--- src/rtl/fpadd_arbiter.sv ---
// Round-robin share of one combinational FP adder among NREQ requesters.
// Latency: accept edge T -> rsp_valid after edge T+EVAL_CYCLES; issue interval >= EVAL_CYCLES+2.
// Backpressure: result held in RESP until the owner's rsp_ready; no grants are issued meanwhile.
module fpadd_arbiter #(
    parameter int NREQ        = 4,
    parameter int WIDTH       = 32,
    parameter int WCONTROL    = 5,
    parameter int WFLAG       = 5,
    parameter int EVAL_CYCLES = 1
) (
    input  logic                      clk,
    input  logic                      reset,
    input  logic [NREQ-1:0]           req_valid,
    output logic [NREQ-1:0]           req_ready,
    input  logic [NREQ*WIDTH-1:0]     req_a,
    input  logic [NREQ*WIDTH-1:0]     req_b,
    input  logic [NREQ*WCONTROL-1:0]  req_control,
    output logic [WIDTH-1:0]          fp_a,
    output logic [WIDTH-1:0]          fp_b,
    output logic [WCONTROL-1:0]       fp_control,
    input  logic [WIDTH-1:0]          fp_result,
    input  logic [WFLAG-1:0]          fp_flags,
    output logic [NREQ-1:0]           rsp_valid,
    input  logic [NREQ-1:0]           rsp_ready,
    output logic [WIDTH-1:0]          rsp_result,
    output logic [WFLAG-1:0]          rsp_flags,
    output logic                      busy,
    output logic [WFLAG-1:0]          sticky_flags,
    input  logic                      flags_clr
);

    localparam int PW = (NREQ > 1) ? $clog2(NREQ) : 1;
    localparam int CW = (EVAL_CYCLES > 1) ? $clog2(EVAL_CYCLES) : 1;
    localparam logic [CW-1:0] CNT_INIT = CW'(EVAL_CYCLES - 1);

    typedef enum logic [1:0] {
        ST_IDLE,
        ST_EVAL,
        ST_RESP
    } state_t;

    state_t                state_q, state_d;
    logic [PW-1:0]         rr_ptr_q, rr_ptr_d;
    logic [PW-1:0]         owner_q, owner_d;
    logic [CW-1:0]         cnt_q, cnt_d;
    logic [WIDTH-1:0]      fp_a_q, fp_a_d;
    logic [WIDTH-1:0]      fp_b_q, fp_b_d;
    logic [WCONTROL-1:0]   fp_control_q, fp_control_d;
    logic [WIDTH-1:0]      rsp_result_q, rsp_result_d;
    logic [WFLAG-1:0]      rsp_flags_q, rsp_flags_d;
    logic [NREQ-1:0]       rsp_valid_q, rsp_valid_d;
    logic [WFLAG-1:0]      sticky_q, sticky_d;

    logic                  grant_vld;
    logic [PW-1:0]         grant_idx;
    logic [PW:0]           sum;

    // Walk from the farthest candidate back to rr_ptr so the nearest valid one wins.
    always_comb begin
        grant_vld = 1'b0;
        grant_idx = '0;
        sum       = '0;
        for (int k = NREQ - 1; k >= 0; k--) begin
            sum = {1'b0, rr_ptr_q} + (PW+1)'(k);
            if (sum >= (PW+1)'(NREQ)) begin
                sum = sum - (PW+1)'(NREQ);
            end
            if (req_valid[sum[PW-1:0]]) begin
                grant_vld = 1'b1;
                grant_idx = sum[PW-1:0];
            end
        end
    end

    always_comb begin
        state_d      = state_q;
        rr_ptr_d     = rr_ptr_q;
        owner_d      = owner_q;
        cnt_d        = cnt_q;
        fp_a_d       = fp_a_q;
        fp_b_d       = fp_b_q;
        fp_control_d = fp_control_q;
        rsp_result_d = rsp_result_q;
        rsp_flags_d  = rsp_flags_q;
        rsp_valid_d  = rsp_valid_q;
        sticky_d     = flags_clr ? '0 : sticky_q;
        req_ready    = '0;

        case (state_q)
            ST_IDLE: begin
                if (grant_vld) begin
                    req_ready[grant_idx] = 1'b1;
                    fp_a_d       = req_a[grant_idx*WIDTH +: WIDTH];
                    fp_b_d       = req_b[grant_idx*WIDTH +: WIDTH];
                    fp_control_d = req_control[grant_idx*WCONTROL +: WCONTROL];
                    owner_d      = grant_idx;
                    rr_ptr_d     = (grant_idx == PW'(NREQ - 1)) ? '0 : grant_idx + PW'(1);
                    cnt_d        = CNT_INIT;
                    state_d      = ST_EVAL;
                end
            end
            ST_EVAL: begin
                if (cnt_q == '0) begin
                    rsp_result_d         = fp_result;
                    rsp_flags_d          = fp_flags;
                    rsp_valid_d          = '0;
                    rsp_valid_d[owner_q] = 1'b1;
                    // A clear in the capture cycle still keeps the freshly captured flags.
                    sticky_d             = sticky_d | fp_flags;
                    state_d              = ST_RESP;
                end else begin
                    cnt_d = cnt_q - CW'(1);
                end
            end
            ST_RESP: begin
                if (rsp_ready[owner_q]) begin
                    rsp_valid_d = '0;
                    state_d     = ST_IDLE;
                end
            end
            default: begin
                state_d = ST_IDLE;
            end
        endcase
    end

    always_ff @(posedge clk) begin
        if (reset) begin
            state_q      <= ST_IDLE;
            rr_ptr_q     <= '0;
            owner_q      <= '0;
            cnt_q        <= '0;
            fp_a_q       <= '0;
            fp_b_q       <= '0;
            fp_control_q <= '0;
            rsp_result_q <= '0;
            rsp_flags_q  <= '0;
            rsp_valid_q  <= '0;
            sticky_q     <= '0;
        end else begin
            state_q      <= state_d;
            rr_ptr_q     <= rr_ptr_d;
            owner_q      <= owner_d;
            cnt_q        <= cnt_d;
            fp_a_q       <= fp_a_d;
            fp_b_q       <= fp_b_d;
            fp_control_q <= fp_control_d;
            rsp_result_q <= rsp_result_d;
            rsp_flags_q  <= rsp_flags_d;
            rsp_valid_q  <= rsp_valid_d;
            sticky_q     <= sticky_d;
        end
    end

    assign fp_a         = fp_a_q;
    assign fp_b         = fp_b_q;
    assign fp_control   = fp_control_q;
    assign rsp_valid    = rsp_valid_q;
    assign rsp_result   = rsp_result_q;
    assign rsp_flags    = rsp_flags_q;
    assign sticky_flags = sticky_q;
    assign busy         = (state_q != ST_IDLE);

endmodule

--- config.mk ---
export PLATFORM = asap7
export DESIGN_NAME = fpadd_arbiter
export DESIGN_NICKNAME = d
export VERILOG_FILES = /design/src/rtl/fpadd_arbiter.sv
export SDC_FILE = /design/constraint.sdc
export NUM_CORES = 1
export LEC_CHECK = 0
export ABC_CLOCK_PERIOD_IN_PS = 300
export BUFFER_PORTS_ARGS = -buffer_cell BUFx2_ASAP7_75t_R
export CAP_MARGIN = 20
export CELL_PAD_IN_SITES_DETAIL_PLACEMENT = 1
export CELL_PAD_IN_SITES_GLOBAL_PLACEMENT = 1
export CORE_MARGIN = 2
export CORE_UTILIZATION = 36
export CORNER = TC
export DETAILED_ROUTE_END_ITERATION = 8
export PLACE_DENSITY = 0.83
export SYNTH_ARGS = -nofsm -noshare
export SYNTH_HDL_FRONTEND = slang
export SYNTH_SLANG_ARGS = --single-unit
--- constraint.sdc ---
# times in ps, capacitances in fF
create_clock -name clk -period 300 [get_ports clk]
set_input_delay 15 -clock clk [delete_from_list [all_inputs] [get_ports clk]]
set_output_delay 15 -clock clk [all_outputs]
set_load 2 [all_outputs]
== After elaboration in Yosys (flattened, before gate mapping) ==
Cells that the tools add are included.

* Latch bits: 0
* Bits of input ports: 324
* Memories: 0
* ROM bits: 0
* Memory bits (writable): 0
* Register bits: 122

* Mux-type cells: 42
* Order comparisons: 12
* $add $sub $neg: 9
* Divide/modulo/power cells: 0
* Shifts and indexed selects: 3
* Bitwise gates (word level): 2
* Multipliers: 1
* Reduce and logical (&&, ||, !) cells: 11
* Eq/ne operators: 6

{| class="wikitable"
|+ Operator list
! operator !! number
|-
| $shiftx A128 B8 Y32 || 2
|-
| $mux W2 || 12
|-
| $shiftx A20 B6 Y5 || 1
|-
| $lt A2 B3 Y1 const B || 6
|-
| $mux W4 || 4
|-
| $mux W5 || 3
|-
| $mux W1 || 13
|-
| $bmux W1 S2 || 5
|-
| $ge A3 B3 Y1 const B || 3
|-
| $pmux W4 S2 || 1
|-
| $sub A2 B1 Y2 const B || 4
|-
| $add A2 B2 Y3 const B || 2
|-
| $ne A2 B2 Y1 const B || 3
|-
| $pmux W2 S3 || 1
|-
| $reduce_and A2 Y1 || 3
|-
| $reduce_and A3 Y1 || 2
|-
| $reduce_bool A2 Y1 || 3
|-
| $mul A2 B3 Y5 const B || 1
|-
| $or A5 B5 Y5 || 1
|-
| $demux W1 S2 || 2
|-
| $eq A2 B2 Y1 const B || 2
|-
| $ge A2 B1 Y1 const B || 2
|-
| $add A2 B1 Y3 const B || 1
|-
| $ge A2 B3 Y1 const B || 1
|-
| other kinds (7) || 8
|}

== Longest topological paths before layout ==
Gate-level depths: netlist of the first run.

* Depth in word-level cells: 15
* Depth in mapped cells: 8
* Gate-level depth less buffers: 5

== Worst setup path before layout of the first run ==
Ideal clock, no wire load.

* Path type: register to register
* Start: register rr_ptr_q[1]
* End: register fp_a_q[5], in the netlist fp_a[5]
* Slack: 25.0 ps
* Required time: 280.3 ps
* Stages on the path, launching flop included: 9
* Arrival: 255.2 ps
* Path buffers: 3
* Cell sequence: DFFHQNx1 > BUFx6f > INVx3 > AO21x1 > AO221x2 > BUFx6f > BUFx2 > AND3x1 > OA31x2

* Longest elaborated chain between the ends: 10

{| class="wikitable"
|+ Ends and longest elaborated chain
! what !! RTL line !! text
|-
| start, declared || 43 || <nowiki>logic [PW-1:0] rr_ptr_q, rr_ptr_d;</nowiki>
|-
| start signal, assigned || 142 || <nowiki>rr_ptr_q <= rr_ptr_d;</nowiki>
|-
| $add A2 B2 Y3 || 64 || <nowiki>sum = {1'b0, rr_ptr_q} + (PW+1)'(k);</nowiki>
|-
| $ge A3 B3 Y1 or $sub A2 B1 Y2 (tied branches) || 65, 66 ||
|-
| $mux W2 || 65 || <nowiki>if (sum >= (PW+1)'(NREQ)) begin</nowiki>
|-
| $bmux W1 S2 || 68 || <nowiki>if (req_valid[sum[PW-1:0]]) begin</nowiki>
|-
| $mux W1 (not written as such) || 68 ||
|-
| $mux W2 or $mux W1 (tied branches) (4 in a row) || 68 ||
|-
| $shiftx A128 B8 Y32 or $reduce_and A2 Y1 (tied branches) || n/a ||
|-
| end signal, assigned || 145 || <nowiki>fp_a_q <= fp_a_d;</nowiki>
|-
| end, declared || 46 || <nowiki>logic [WIDTH-1:0] fp_a_q, fp_a_d;</nowiki>
|}

Several ways; a longest one is shown, not always the timed one. The select of a mux whose other input is x is not followed.
A chain may end at the register's enable or synchronous reset.

== Final worst setup path of the first run ==
* Start: register rr_ptr_q[1]
* End: register fp_a_q[9], in the netlist fp_a[9]

Same word-level chain as after synthesis.

==> reports/summary.txt, run 1 <==
clk buf depth: 2
fin cells: 2172
failing checks: negative setup slack
initial DRC count: 356
Placed Instances: 1446
worst-skew pair later-pin latency: 90 ps
die width: 22.26 µm
first-pass detailed-route iteration total: 4
largest family of logic cells by synthesized area: compound AO/OA/AOI/OAI gates
Critical Path End Type: flop
Synthesized Nets: 1248
via count: 16680
FP Rows: 67
final setup margin: -60.24 ps
fraction of the mapped netlist area in adder cells: 0%
RSZ-0062 raised after global routing: yes
vias in the first global route: 13210
CTS tree: built
simple-gate share of the synthesized area: 16.30%
area of the multi-input gates: 69.47 µm²
register area share after synthesis: 29.40%
Num Clock Sinks: 121
ANT cells: 0
total core area: 329.2 µm²
Seq. cell area: 35.30 µm²
Worst setup SP type: flop
Final period util: 120.1%
XOR/XNOR Fraction of Synth Area: 0.1458%
max_slew headroom: 54.64%
layout cell share with drive strength beyond 1: 73.65%
count of final setup violators: 73
Filler cells: 2818
root buffer cell: BUFx4
commonest cells after routing, fill and taps aside: BUFx2 (1081), AND3x1 (144), INVx1 (125)
Cell Pwr Density: 12200 nW/µm²
DPL Wire Length: 3614 µm
largest net degree at the start of global routing: 61
first-pass GRT wire length: 8362 µm
Layout Skew: 8.202 ps
clock-pin slew on the worst setup and hold paths: 18 ps
CTS Buf Count: 17
CP arrival: 442 ps
total global routing overflow: 0
PortBufs: 443
Syn Std Cell Area: 120.0 µm²
Hold Vio Cnt, Final: 0
cells after synthesis: 924
HP Class: in2reg
VDD IR max: 5.589 mV
most common cell after layout, fill and taps aside: BUFx2
Worst Tran Pin Value: 145.1 ps
H-tree levels: 4
worst-path maximum fanout: 7
CP Class: reg2reg
Area Growth Syn to Fin: 80.85%
aggregate global-route resource usage: 13.69%
Final min period: 360.2 ps
ANT nets after route: 0
starting density of the core: 36.45%
I/O pins: 444
outcome: finished with violations
Critical Path RT: 381 ps
vias per inst: 7.679
max-cap check violation count: 0
flops & latches, synth: 121
complex-gate fraction of the synthesized area: 41.34%
Die ar.: 495.4 µm²
drt drc: 0
Power Total: 2648 µW
Setup WS pre-CTS: -5.829 ps
average cell area after synthesis: 0.1299 µm²
final core utilization: 65.93%
drt wl/cell: 3.605 µm
Highest Clock Rate: 2.776 GHz
GP Congestion: 0.5984
die height: 22.26 µm
Pleak: 0.1981 µW
setup tns final: -3285 ps
Slew Limit Fails: 0
wirelength, routed: 7831 µm
post-synthesis cell type count: 31
YS warnings: 1
Post-layout nets: 2349
-- worst paths after layout --
kind                        startpoint                   endpoint  slack, ps  cells past startpoint
max           rr_ptr_q[1]$_SDFFE_PP0P_       fp_a[9]$_SDFFE_PP0P_        -60                     11
min                         req_a[101]       fp_a[5]$_SDFFE_PP0P_          2                      5
max reg2reg   rr_ptr_q[1]$_SDFFE_PP0P_       fp_a[9]$_SDFFE_PP0P_        -60                     11
min reg2reg  rsp_flags[1]$_SDFFE_PP0P_  rsp_flags[1]$_SDFFE_PP0P_         74                      2
-- layer usage --
metal / global-route usage (%) / up-vias / wire, µm
M1: - / 5569 / -
M2: 26.00 / 8704 / 2255
M3: 27.07 / 1946 / 3667
M4: 7.512 / 452 / 1220
M5: 6.433 / 6 / 688
M6: 0 / 2 / 0
M7: 0 / - / 0
-- per-stage QoR --
| step | hold WS [ps] | instance area [µm²] |
|---|---|---|
| floorplan | 12.17 | 120.0 |
| global placement | 53.70 | 152.8 |
| detailed placement | 54.70 | 152.8 |
| CTS | -35.75 | 185.5 |
| global route | -0.9861 | 217.0 |
| finish | 1.991 | 217.0 |
-- flip-flops by register name, summed over array words and instances, names as in the netlist, 4 cells and up --
name and count:
sticky_flags 5, fp_b 32, fp_control 5, rsp_flags 5, rsp_result 32, fp_a 32, rsp_valid 4
-- cell families after synthesis --
logic type | after synthesis
simple gates | 220
compound gates | 346
buf+inv | 236
xor+xnor | 1
flops | 121
-- report_power, final --
group / internal (µW) / switching (µW)
sequential: 603 / 36.6
clock: 411 / 251
combinational: 710 / 637
total: 1720 / 924
-- cell type report --
class / count / share of cell area (%)
timing repair buffer: 1190 / 44.30
inverter: 128 / 2.606
multi-input combinational: 567 / 32.01
tap: 134 / 1.800
clock buffer: 26 / 2.620
clock inverter: 6 / 0.4031
sequential: 121 / 16.26
-- worst max-delay path: stages, from the launching register on --
cell      delay [ps]
DFFHQNx2          73
BUFx6f            28
AND2x4            20
OR3x1             35
OR3x2             42
BUFx12f           21
BUFx3             17
BUFx6f            20
BUFx12f           22
BUFx12f           20
AND3x1            23
OA31x2            28
-- synth_stat cells --
library cell	count	share of area, %
INVx3	1	0.061
OR3x1	35	2.6
BUFx12f	1	0.22
OA31x2	71	13
AOI21x1	2	0.19
NAND2x1	15	1.1
BUFx6f	19	2.3
BUFx2	73	4.4
BUFx3	13	0.95
AOI221x1	1	0.17
OR3x2	1	0.085
AND2x4	1	0.12
AND4x1	2	0.17
AO32x1	4	0.39
INVx2	1	0.049
NAND3x2	1	0.24
OA211x2	88	8.6
AND2x2	7	0.51
OR4x1	1	0.085
AO221x1	48	5.8
XNOR2x1	1	0.15
OA21x2	83	7.1
AO221x2	1	0.13
DFFHQNx1	121	29
OAI21x1	1	0.097
INVx1	126	4.6
AO31x2	21	4.1
AND3x1	145	11
BUFx4f	2	0.19
AO21x1	26	1.9
NOR2x1	12	0.87
-- what timing repair did --
item / in CTS / in global routing
gates resized for setup: 47 / 71
hold buffers: 300 / 340
setup endpoints to repair: 56 / 73
endpoints found under the hold margin: 112 / 69
gates cloned: 5 / 18
pin swaps: 21 / 89
setup buffers: 15 / 18
Power figures use the tool's default switching activity.
==> run 2: changes to the inputs <==
--- a/config.mk
+++ b/config.mk
@@ -5,16 +5,17 @@
 export SDC_FILE = /design/constraint.sdc
 export NUM_CORES = 1
 export LEC_CHECK = 0
+export ABC_AREA = 1
 export ABC_CLOCK_PERIOD_IN_PS = 300
 export BUFFER_PORTS_ARGS = -buffer_cell BUFx2_ASAP7_75t_R
 export CAP_MARGIN = 20
 export CELL_PAD_IN_SITES_DETAIL_PLACEMENT = 1
 export CELL_PAD_IN_SITES_GLOBAL_PLACEMENT = 1
 export CORE_MARGIN = 2
-export CORE_UTILIZATION = 36
+export CORE_UTILIZATION = 38
 export CORNER = TC
 export DETAILED_ROUTE_END_ITERATION = 8
-export PLACE_DENSITY = 0.83
+export PLACE_DENSITY = 0.85
 export SYNTH_ARGS = -nofsm -noshare
 export SYNTH_HDL_FRONTEND = slang
 export SYNTH_SLANG_ARGS = --single-unit
==> run 2 against run 1 <==
  * The run still ends with negative setup slack unresolved
  * Worst setup slack got worse by 56 ps
  * Synthesized area grew 16%
  * Die area rose by 8.3%
  * First-iteration DRC count down 26%
  * Sequential share of layout area down 2.8 points
  * Core utilization rose by 6.6 points
  * Final cell count is 16% higher
  * Maximum frequency is 13% lower
  * Combinational power increased to 3.7 times the previous value
  * Sequential power rose by 34%
  * Hold slack better by 0.25 ps
  * Non-clock buffer count up 106
  * Largest cell class unchanged
==> reports/summary.txt, run 2 <==
outcome: finished with violations
failing checks: negative setup slack
H-tree levels: 4
vias per inst: 7.411
DRT M2 WL: 2458 µm
Die ar.: 536.4 µm²
Worst R2R End: fp_a[15]$_SDFFE_PP0P_
HP Class: in2reg
crit-path max cell delay: 60 ps
Worst setup SP type: flop
die height: 23.16 µm
routed length on M4: 1105 µm
setup tns final: -5907 ps
register area share after synthesis: 25.29%
synth cell count leaders: AOI21x1 (202), INVx1 (160), OAI21x1 (124)
GP Congestion: 0.5849
CTS Buf Count: 17
Highest Clock Rate: 2.402 GHz
ANT nets after route: 0
post-synthesis cell type count: 27
most common cell in the netlist: AOI21x1
Synth top area share: 25.29%
cells after synthesis: 1165
commonest cells after routing, fill and taps aside: BUFx2 (1111), AOI21x1 (202), INVx1 (155)
CP arrival: 401 ps
max_slew headroom: 35.93%
Synthesized Nets: 1489
PortBufs: 443
RSZ-0062 raised after global routing: yes
Worst Min Path Start: req_a[66]
worst-skew pair later-pin latency: 86 ps
M3 WL: 4902 µm
Num Clock Sinks: 121
most common cell after layout, fill and taps aside: BUFx2
layout cell share with drive strength beyond 1: 62.94%
die width: 23.16 µm
clk buf depth: 2
Worst Tran Pin Value: 205.0 ps
average cell area after synthesis: 0.1198 µm²
drt drc: 0
initial DRC count: 264
fin cells: 2528
async set-or-reset flop fraction in the synthesized netlist: 0%
Hold Vio Cnt, Final: 0
final setup margin: -116.4 ps
total core area: 360.3 µm²
CTS tree: built
hold_ws: 2.245 ps
DPL Wire Length: 4324 µm
first-pass detailed-route iteration total: 4
Critical Path End Type: primary output
register-to-register setup slack: -95 ps
count of final setup violators: 78
clock-pin slew on the worst setup and hold paths: 18 ps
Layout Skew: 5.940 ps
Placed Instances: 1765
root buffer cell: BUFx4
I/O pins: 444
Area Growth Syn to Fin: 87.17%
largest cells by area after synthesis: DFFHQNx1 (25%), AOI21x1 (17%), NAND3x1 (14%)
worst-path maximum fanout: 5
flops & latches, synth: 121
CP Cell Sequence: BUFx6f, BUFx6f, NAND2x2, AOI21x1, NOR2x1, INVx1, AOI21x1, NOR2x2, BUFx6f, OAI21x1, BUFx6f, NOR2x2, BUFx6f
Hold Crit Endpoint: fp_a[2]$_SDFFE_PP0P_
CP Class: reg2out
total global routing overflow: 0
Hold Path Stages: 7
wirelength, routed: 9410 µm
largest net degree at the start of global routing: 72
YS warnings: 1
vias in the first global route: 15760
Critical Path RT: 285 ps
Final period util: 138.8%
Critical Path Most Common Cell: BUFx6f
starting density of the core: 38.73%
reg2reg start: rr_ptr_q[0]$_SDFFE_PP0P_
Post-layout nets: 2699
Syn Std Cell Area: 139.5 µm²
Most used DFF post-synth: DFFHQNx1
Cell Pwr Density: 25090 nW/µm²
Slew Limit Fails: 0
VDD IR max: 10.55 mV
FF-to-FF path depth: 14
aggregate global-route resource usage: 15.98%
Pleak: 0.2427 µW
CP max-delay cell: DFFHQNx1
Synth area leader: DFFHQNx1
max-cap check violation count: 0
ANT cells: 0
first-pass GRT wire length: 10360 µm
via count: 18740
Filler cells: 3165
Final min period: 416.4 ps
FP Rows: 70
drt wl/cell: 3.722 µm
==> run 2: cell count changes after synthesis, moves of 21 or more <==
cell	change
AO31x2	-21
OAI21x1	+123
INVx1	+34
AO21x1	+54
BUFx3	+34
BUFx2	-25
OA211x2	-87
AOI21x1	+200
AO221x1	-48
OA31x2	-71
AND3x1	-126
OR3x1	-33
NOR2x1	+78
NAND3x1	+120
==> run 2: worst max-delay path: cells and delay by family, from the launching register on <==
family / cells / cell delay (ps)
flops: 1 / 60
buf+inv: 6 / 125
simple gates: 4 / 65
compound gates: 3 / 60
==> run 2: final cells by class <==
cell class	instances	area [µm²]	share of cell area, %
Sequential cell	121	35.28	13.51
Clock buffer	23	5.205	1.993
Tap cell	140	4.082	1.563
Inverter	163	7.392	2.831
Timing Repair Buffer	1296	112.3	43.01
Clock inverter	9	1.648	0.6309
Multi-Input combinational cell	776	95.19	36.45
==> run 2: timing repair <==
| action | in CTS | in global routing |
|---|---|---|
| cloned | 17 | 7 |
| resized for setup | 208 | 43 |
| endpoints found under the hold margin | 112 | 71 |
| pin swaps | 142 | 30 |
| setup endpoints to repair | 78 | 78 |
| setup buffers | 28 | 13 |
| hold buffers | 369 | 303 |
==> run 2: power breakdown <==
group | switching (µW) | total, µW | internal [µW]
Combinational | 2770 | 5040 | 2260
Clock | 272 | 659 | 387
Sequential | 108 | 856 | 748
==> run 2: cells by family after synthesis <==
logic type | count (synthesis) | share of synthesized area (%)
buf+inv | 268 | 11.53
flops | 121 | 25.29
simple gates | 281 | 24.24
compound gates | 493 | 38.70
xor+xnor | 2 | 0.2404
==> run 2: metal layers <==
layer | GRT usage (%) | vias up | share of wire [%]
M5 | 7.081 | 4 | 10
M6 | 0 | 0 | 0
M4 | 6.287 | 529 | 12
M1 | - | 6261 | -
M3 | 35.24 | 1872 | 52
M7 | 0 | - | 0
M2 | 28.84 | 10070 | 26
==> run 2: how the worst max path moves through the flow <==
stage,startpoint,slack [ps],depth (start not counted),end
after detailed placement,rr_ptr_q[0]$_SDFFE_PP0P_,-56,14,fp_b[6]$_SDFFE_PP0P_
after global routing,rr_ptr_q[0]$_SDFFE_PP0P_,-132,14,req_ready[0]
after global placement,rr_ptr_q[0]$_SDFFE_PP0P_,-47,14,fp_a[30]$_SDFFE_PP0P_
final,rr_ptr_q[0]$_SDFFE_PP0P_,-116,13,req_ready[2]
after CTS,rr_ptr_q[0]$_SDFFE_PP0P_,-105,14,req_ready[1]
after floorplan,rr_ptr_q[0]$_SDFFE_PP0P_,-31,12,fp_a[0]$_SDFFE_PP0P_
==> run 2: per-stage QoR <==
| step | setup WS, ps | power (µW) | util (%) | cell area, µm² |
|---|---|---|---|---|
| 6_report | -116.4 | 6551 | 72.48 | 261.1 |
| 5_1_grt | -131.5 | 6648 | 72.48 | 261.1 |
| 4_1_cts | -104.5 | 5963 | 65.27 | 235.1 |
| 3_5_place_dp | -56.10 | 4383 | 50.49 | 181.9 |
| 3_3_place_gp | -47.06 | 4334 | 50.49 | 181.9 |
| 2_1_floorplan | -30.73 | 3647 | - | 143.6 |
==> run 3: changes to the inputs <==
--- a/config.mk
+++ b/config.mk
@@ -11,6 +11,7 @@
 export CAP_MARGIN = 20
 export CELL_PAD_IN_SITES_DETAIL_PLACEMENT = 1
 export CELL_PAD_IN_SITES_GLOBAL_PLACEMENT = 1
+export CORE_ASPECT_RATIO = 1.4
 export CORE_MARGIN = 2
 export CORE_UTILIZATION = 38
 export CORNER = TC
==> run 3 against run 2 <==
  * Global-route usage fell by 0.60 points
  * Maximum frequency rose by 2.1%
  * Combinational power fell by 14%
  * Largest power group unchanged
  * Flip-flop and latch count did not move
  * Die area rose by 0.41%
  * The run still ends with negative setup slack unresolved
  * First-iteration DRC count fell by 8.7%
  * Register-to-register slack got worse by 3 ps
==> reports/summary.txt, run 3 (synthesis gave the netlist of run 2 again) <==
outcome: finished with violations
failing checks: negative setup slack
Worst Tran Pin Value: 134.3 ps
final setup margin: -107.6 ps
FF-to-FF path depth: 14
total global routing overflow: 0
wirelength, routed: 8108 µm
HP Class: in2reg
Critical Path RT: 285 ps
die height: 26.67 µm
crit path buf inv count: 5
drt wl/cell: 3.378 µm
vias per inst: 7.131
RSZ-0062 raised after global routing: yes
layout cell share with drive strength beyond 1: 58.33%
starting density of the core: 38.69%
Hold Crit Endpoint: fp_b[16]$_SDFFE_PP0P_
Die ar.: 538.6 µm²
hold_ws: 0.1862 ps
Critical Path End Type: primary output
commonest cells after routing, fill and taps aside: BUFx2 (981), AOI21x1 (202), INVx1 (157)
Critical Path Most Common Cell: BUFx6f
via count: 17110
H-tree levels: 4
FP Rows: 83
kind of cell adding the most delay to the critical path: buffers and inverters
Worst setup SP type: flop
ANT nets after route: 0
Hold Vio Cnt, Final: 0
first-pass GRT wire length: 10070 µm
Worst R2R End: fp_b[21]$_SDFFE_PP0P_
CP arrival: 393 ps
Cell Pwr Density: 24730 nW/µm²
CTS tree: built
most common cell after layout, fill and taps aside: BUFx2
root buffer cell: BUFx8
GP Congestion: 0.5684
CTS Buf Count: 17
CP max-delay cell: DFFHQNx1
register-to-register setup slack: -98 ps
aggregate global-route resource usage: 15.38%
final core utilization: 66.73%
worst-skew pair later-pin latency: 80 ps
clock-pin slew on the worst setup and hold paths: 14 ps
VDD IR max: 13.62 mV
Post-layout nets: 2545
CP Cell Sequence: BUFx6f, NAND2x2, AOI21x1, INVx1, NAND2x1, AOI21x1, NOR2x2, BUFx6f, OAI21x1, BUFx6f, NOR2x2, BUFx6f
Final period util: 135.9%
Num Clock Sinks: 121
initial DRC count: 241
max-cap check violation count: 0
reg2reg start: rr_ptr_q[0]$_SDFFE_PP0P_
Slew Limit Fails: 0
first-pass detailed-route iteration total: 4
CP Class: reg2out
clk buf depth: 2
Pleak: 0.2163 µW
crit-path max cell delay: 67 ps
I/O pins: 444
count of final setup violators: 87
vias in the first global route: 15470
Highest Clock Rate: 2.453 GHz
count of cell instances traversed by the critical path: 12
DPL Wire Length: 4281 µm
worst-path maximum fanout: 5
Worst Min Path Start: req_b[16]
Area Growth Syn to Fin: 72.47%
Hold Path Stages: 6
total core area: 360.6 µm²
die width: 20.19 µm
drt drc: 0
Filler cells: 3080
Final min period: 407.6 ps
largest net degree at the start of global routing: 51
Layout Skew: 6.914 ps
ANT cells: 0
max_slew headroom: 58.04%
PortBufs: 443
run 3: worst max-delay path by stage:
stage,from,endpoint
floorplan,rr_ptr_q[0]$_SDFFE_PP0P_,fp_a[0]$_SDFFE_PP0P_
global placement,rr_ptr_q[0]$_SDFFE_PP0P_,fp_a[22]$_SDFFE_PP0P_
detailed placement,rr_ptr_q[0]$_SDFFE_PP0P_,fp_b[1]$_SDFFE_PP0P_
CTS,rr_ptr_q[0]$_SDFFE_PP0P_,req_ready[1]
global route,rr_ptr_q[0]$_SDFFE_PP0P_,req_ready[1]
finish,rr_ptr_q[0]$_SDFFE_PP0P_,req_ready[2]
run 3: per-layer routing:
layer  track usage, %  wire [µm]  vias up
M1                  -          -     5988
M2              27.78       2401     9325
M3              34.33       4267     1478
M4              7.163        940      319
M5              5.079        492        2
M6                  0          2        2
M7                  0          4        -
run 3: repair_timing:
action                     in CTS  in global routing
hold endpoints to repair      111                 69
hold buffers                  373                168
pin swaps                      32                 27
resized for setup              88                 20
cloned                          9                  0
setup buffers                  26                  6
setup endpoints to repair      78                 92
run 3: worst reg2reg max path, stage by stage (launching register included):
cell	delay, ps
DFFHQNx1	68
BUFx6f	31
NAND2x2	13
AOI21x1	21
INVx1	19
NAND2x1	19
AOI21x1	21
NAND2x2	21
BUFx6f	21
BUFx3	38
BUFx12f	40
NAND3x1	15
AOI21x1	21
NOR2x1	19
AOI21x1	15
run 3: report_power, final:
part	switching (µW)	internal, µW
registers	93.8	751
clock network	310	446
logic	2450	1900
total	2860	3090
run 3: layout make-up:
| cell class | instances | area [µm²] | share of cell area (%) |
|---|---|---|---|
| clock buffer | 18 | 5.745 | 2.387 |
| clock inverter | 14 | 3.208 | 1.333 |
| inverter | 163 | 7.319 | 3.042 |
| multi-input combinational | 776 | 89.26 | 37.09 |
| sequential | 121 | 35.28 | 14.66 |
| tap | 166 | 4.841 | 2.012 |
| timing repair buffer | 1142 | 94.97 | 39.47 |
run 3: per-stage QoR:
stage	setup TNS [ps]	setup slack (ps)	instance area [µm²]	power [µW]	instances
floorplan	-2138	-30.73	143.6	3647	1165
global placement	-3281	-48.65	183.1	4356	1791
detailed placement	-3804	-56.37	183.1	4405	1791
CTS	-5283	-100.1	227.5	5654	2230
global route	-6844	-118.2	240.6	6076	2400
finish	-6223	-107.6	240.6	5950	2400
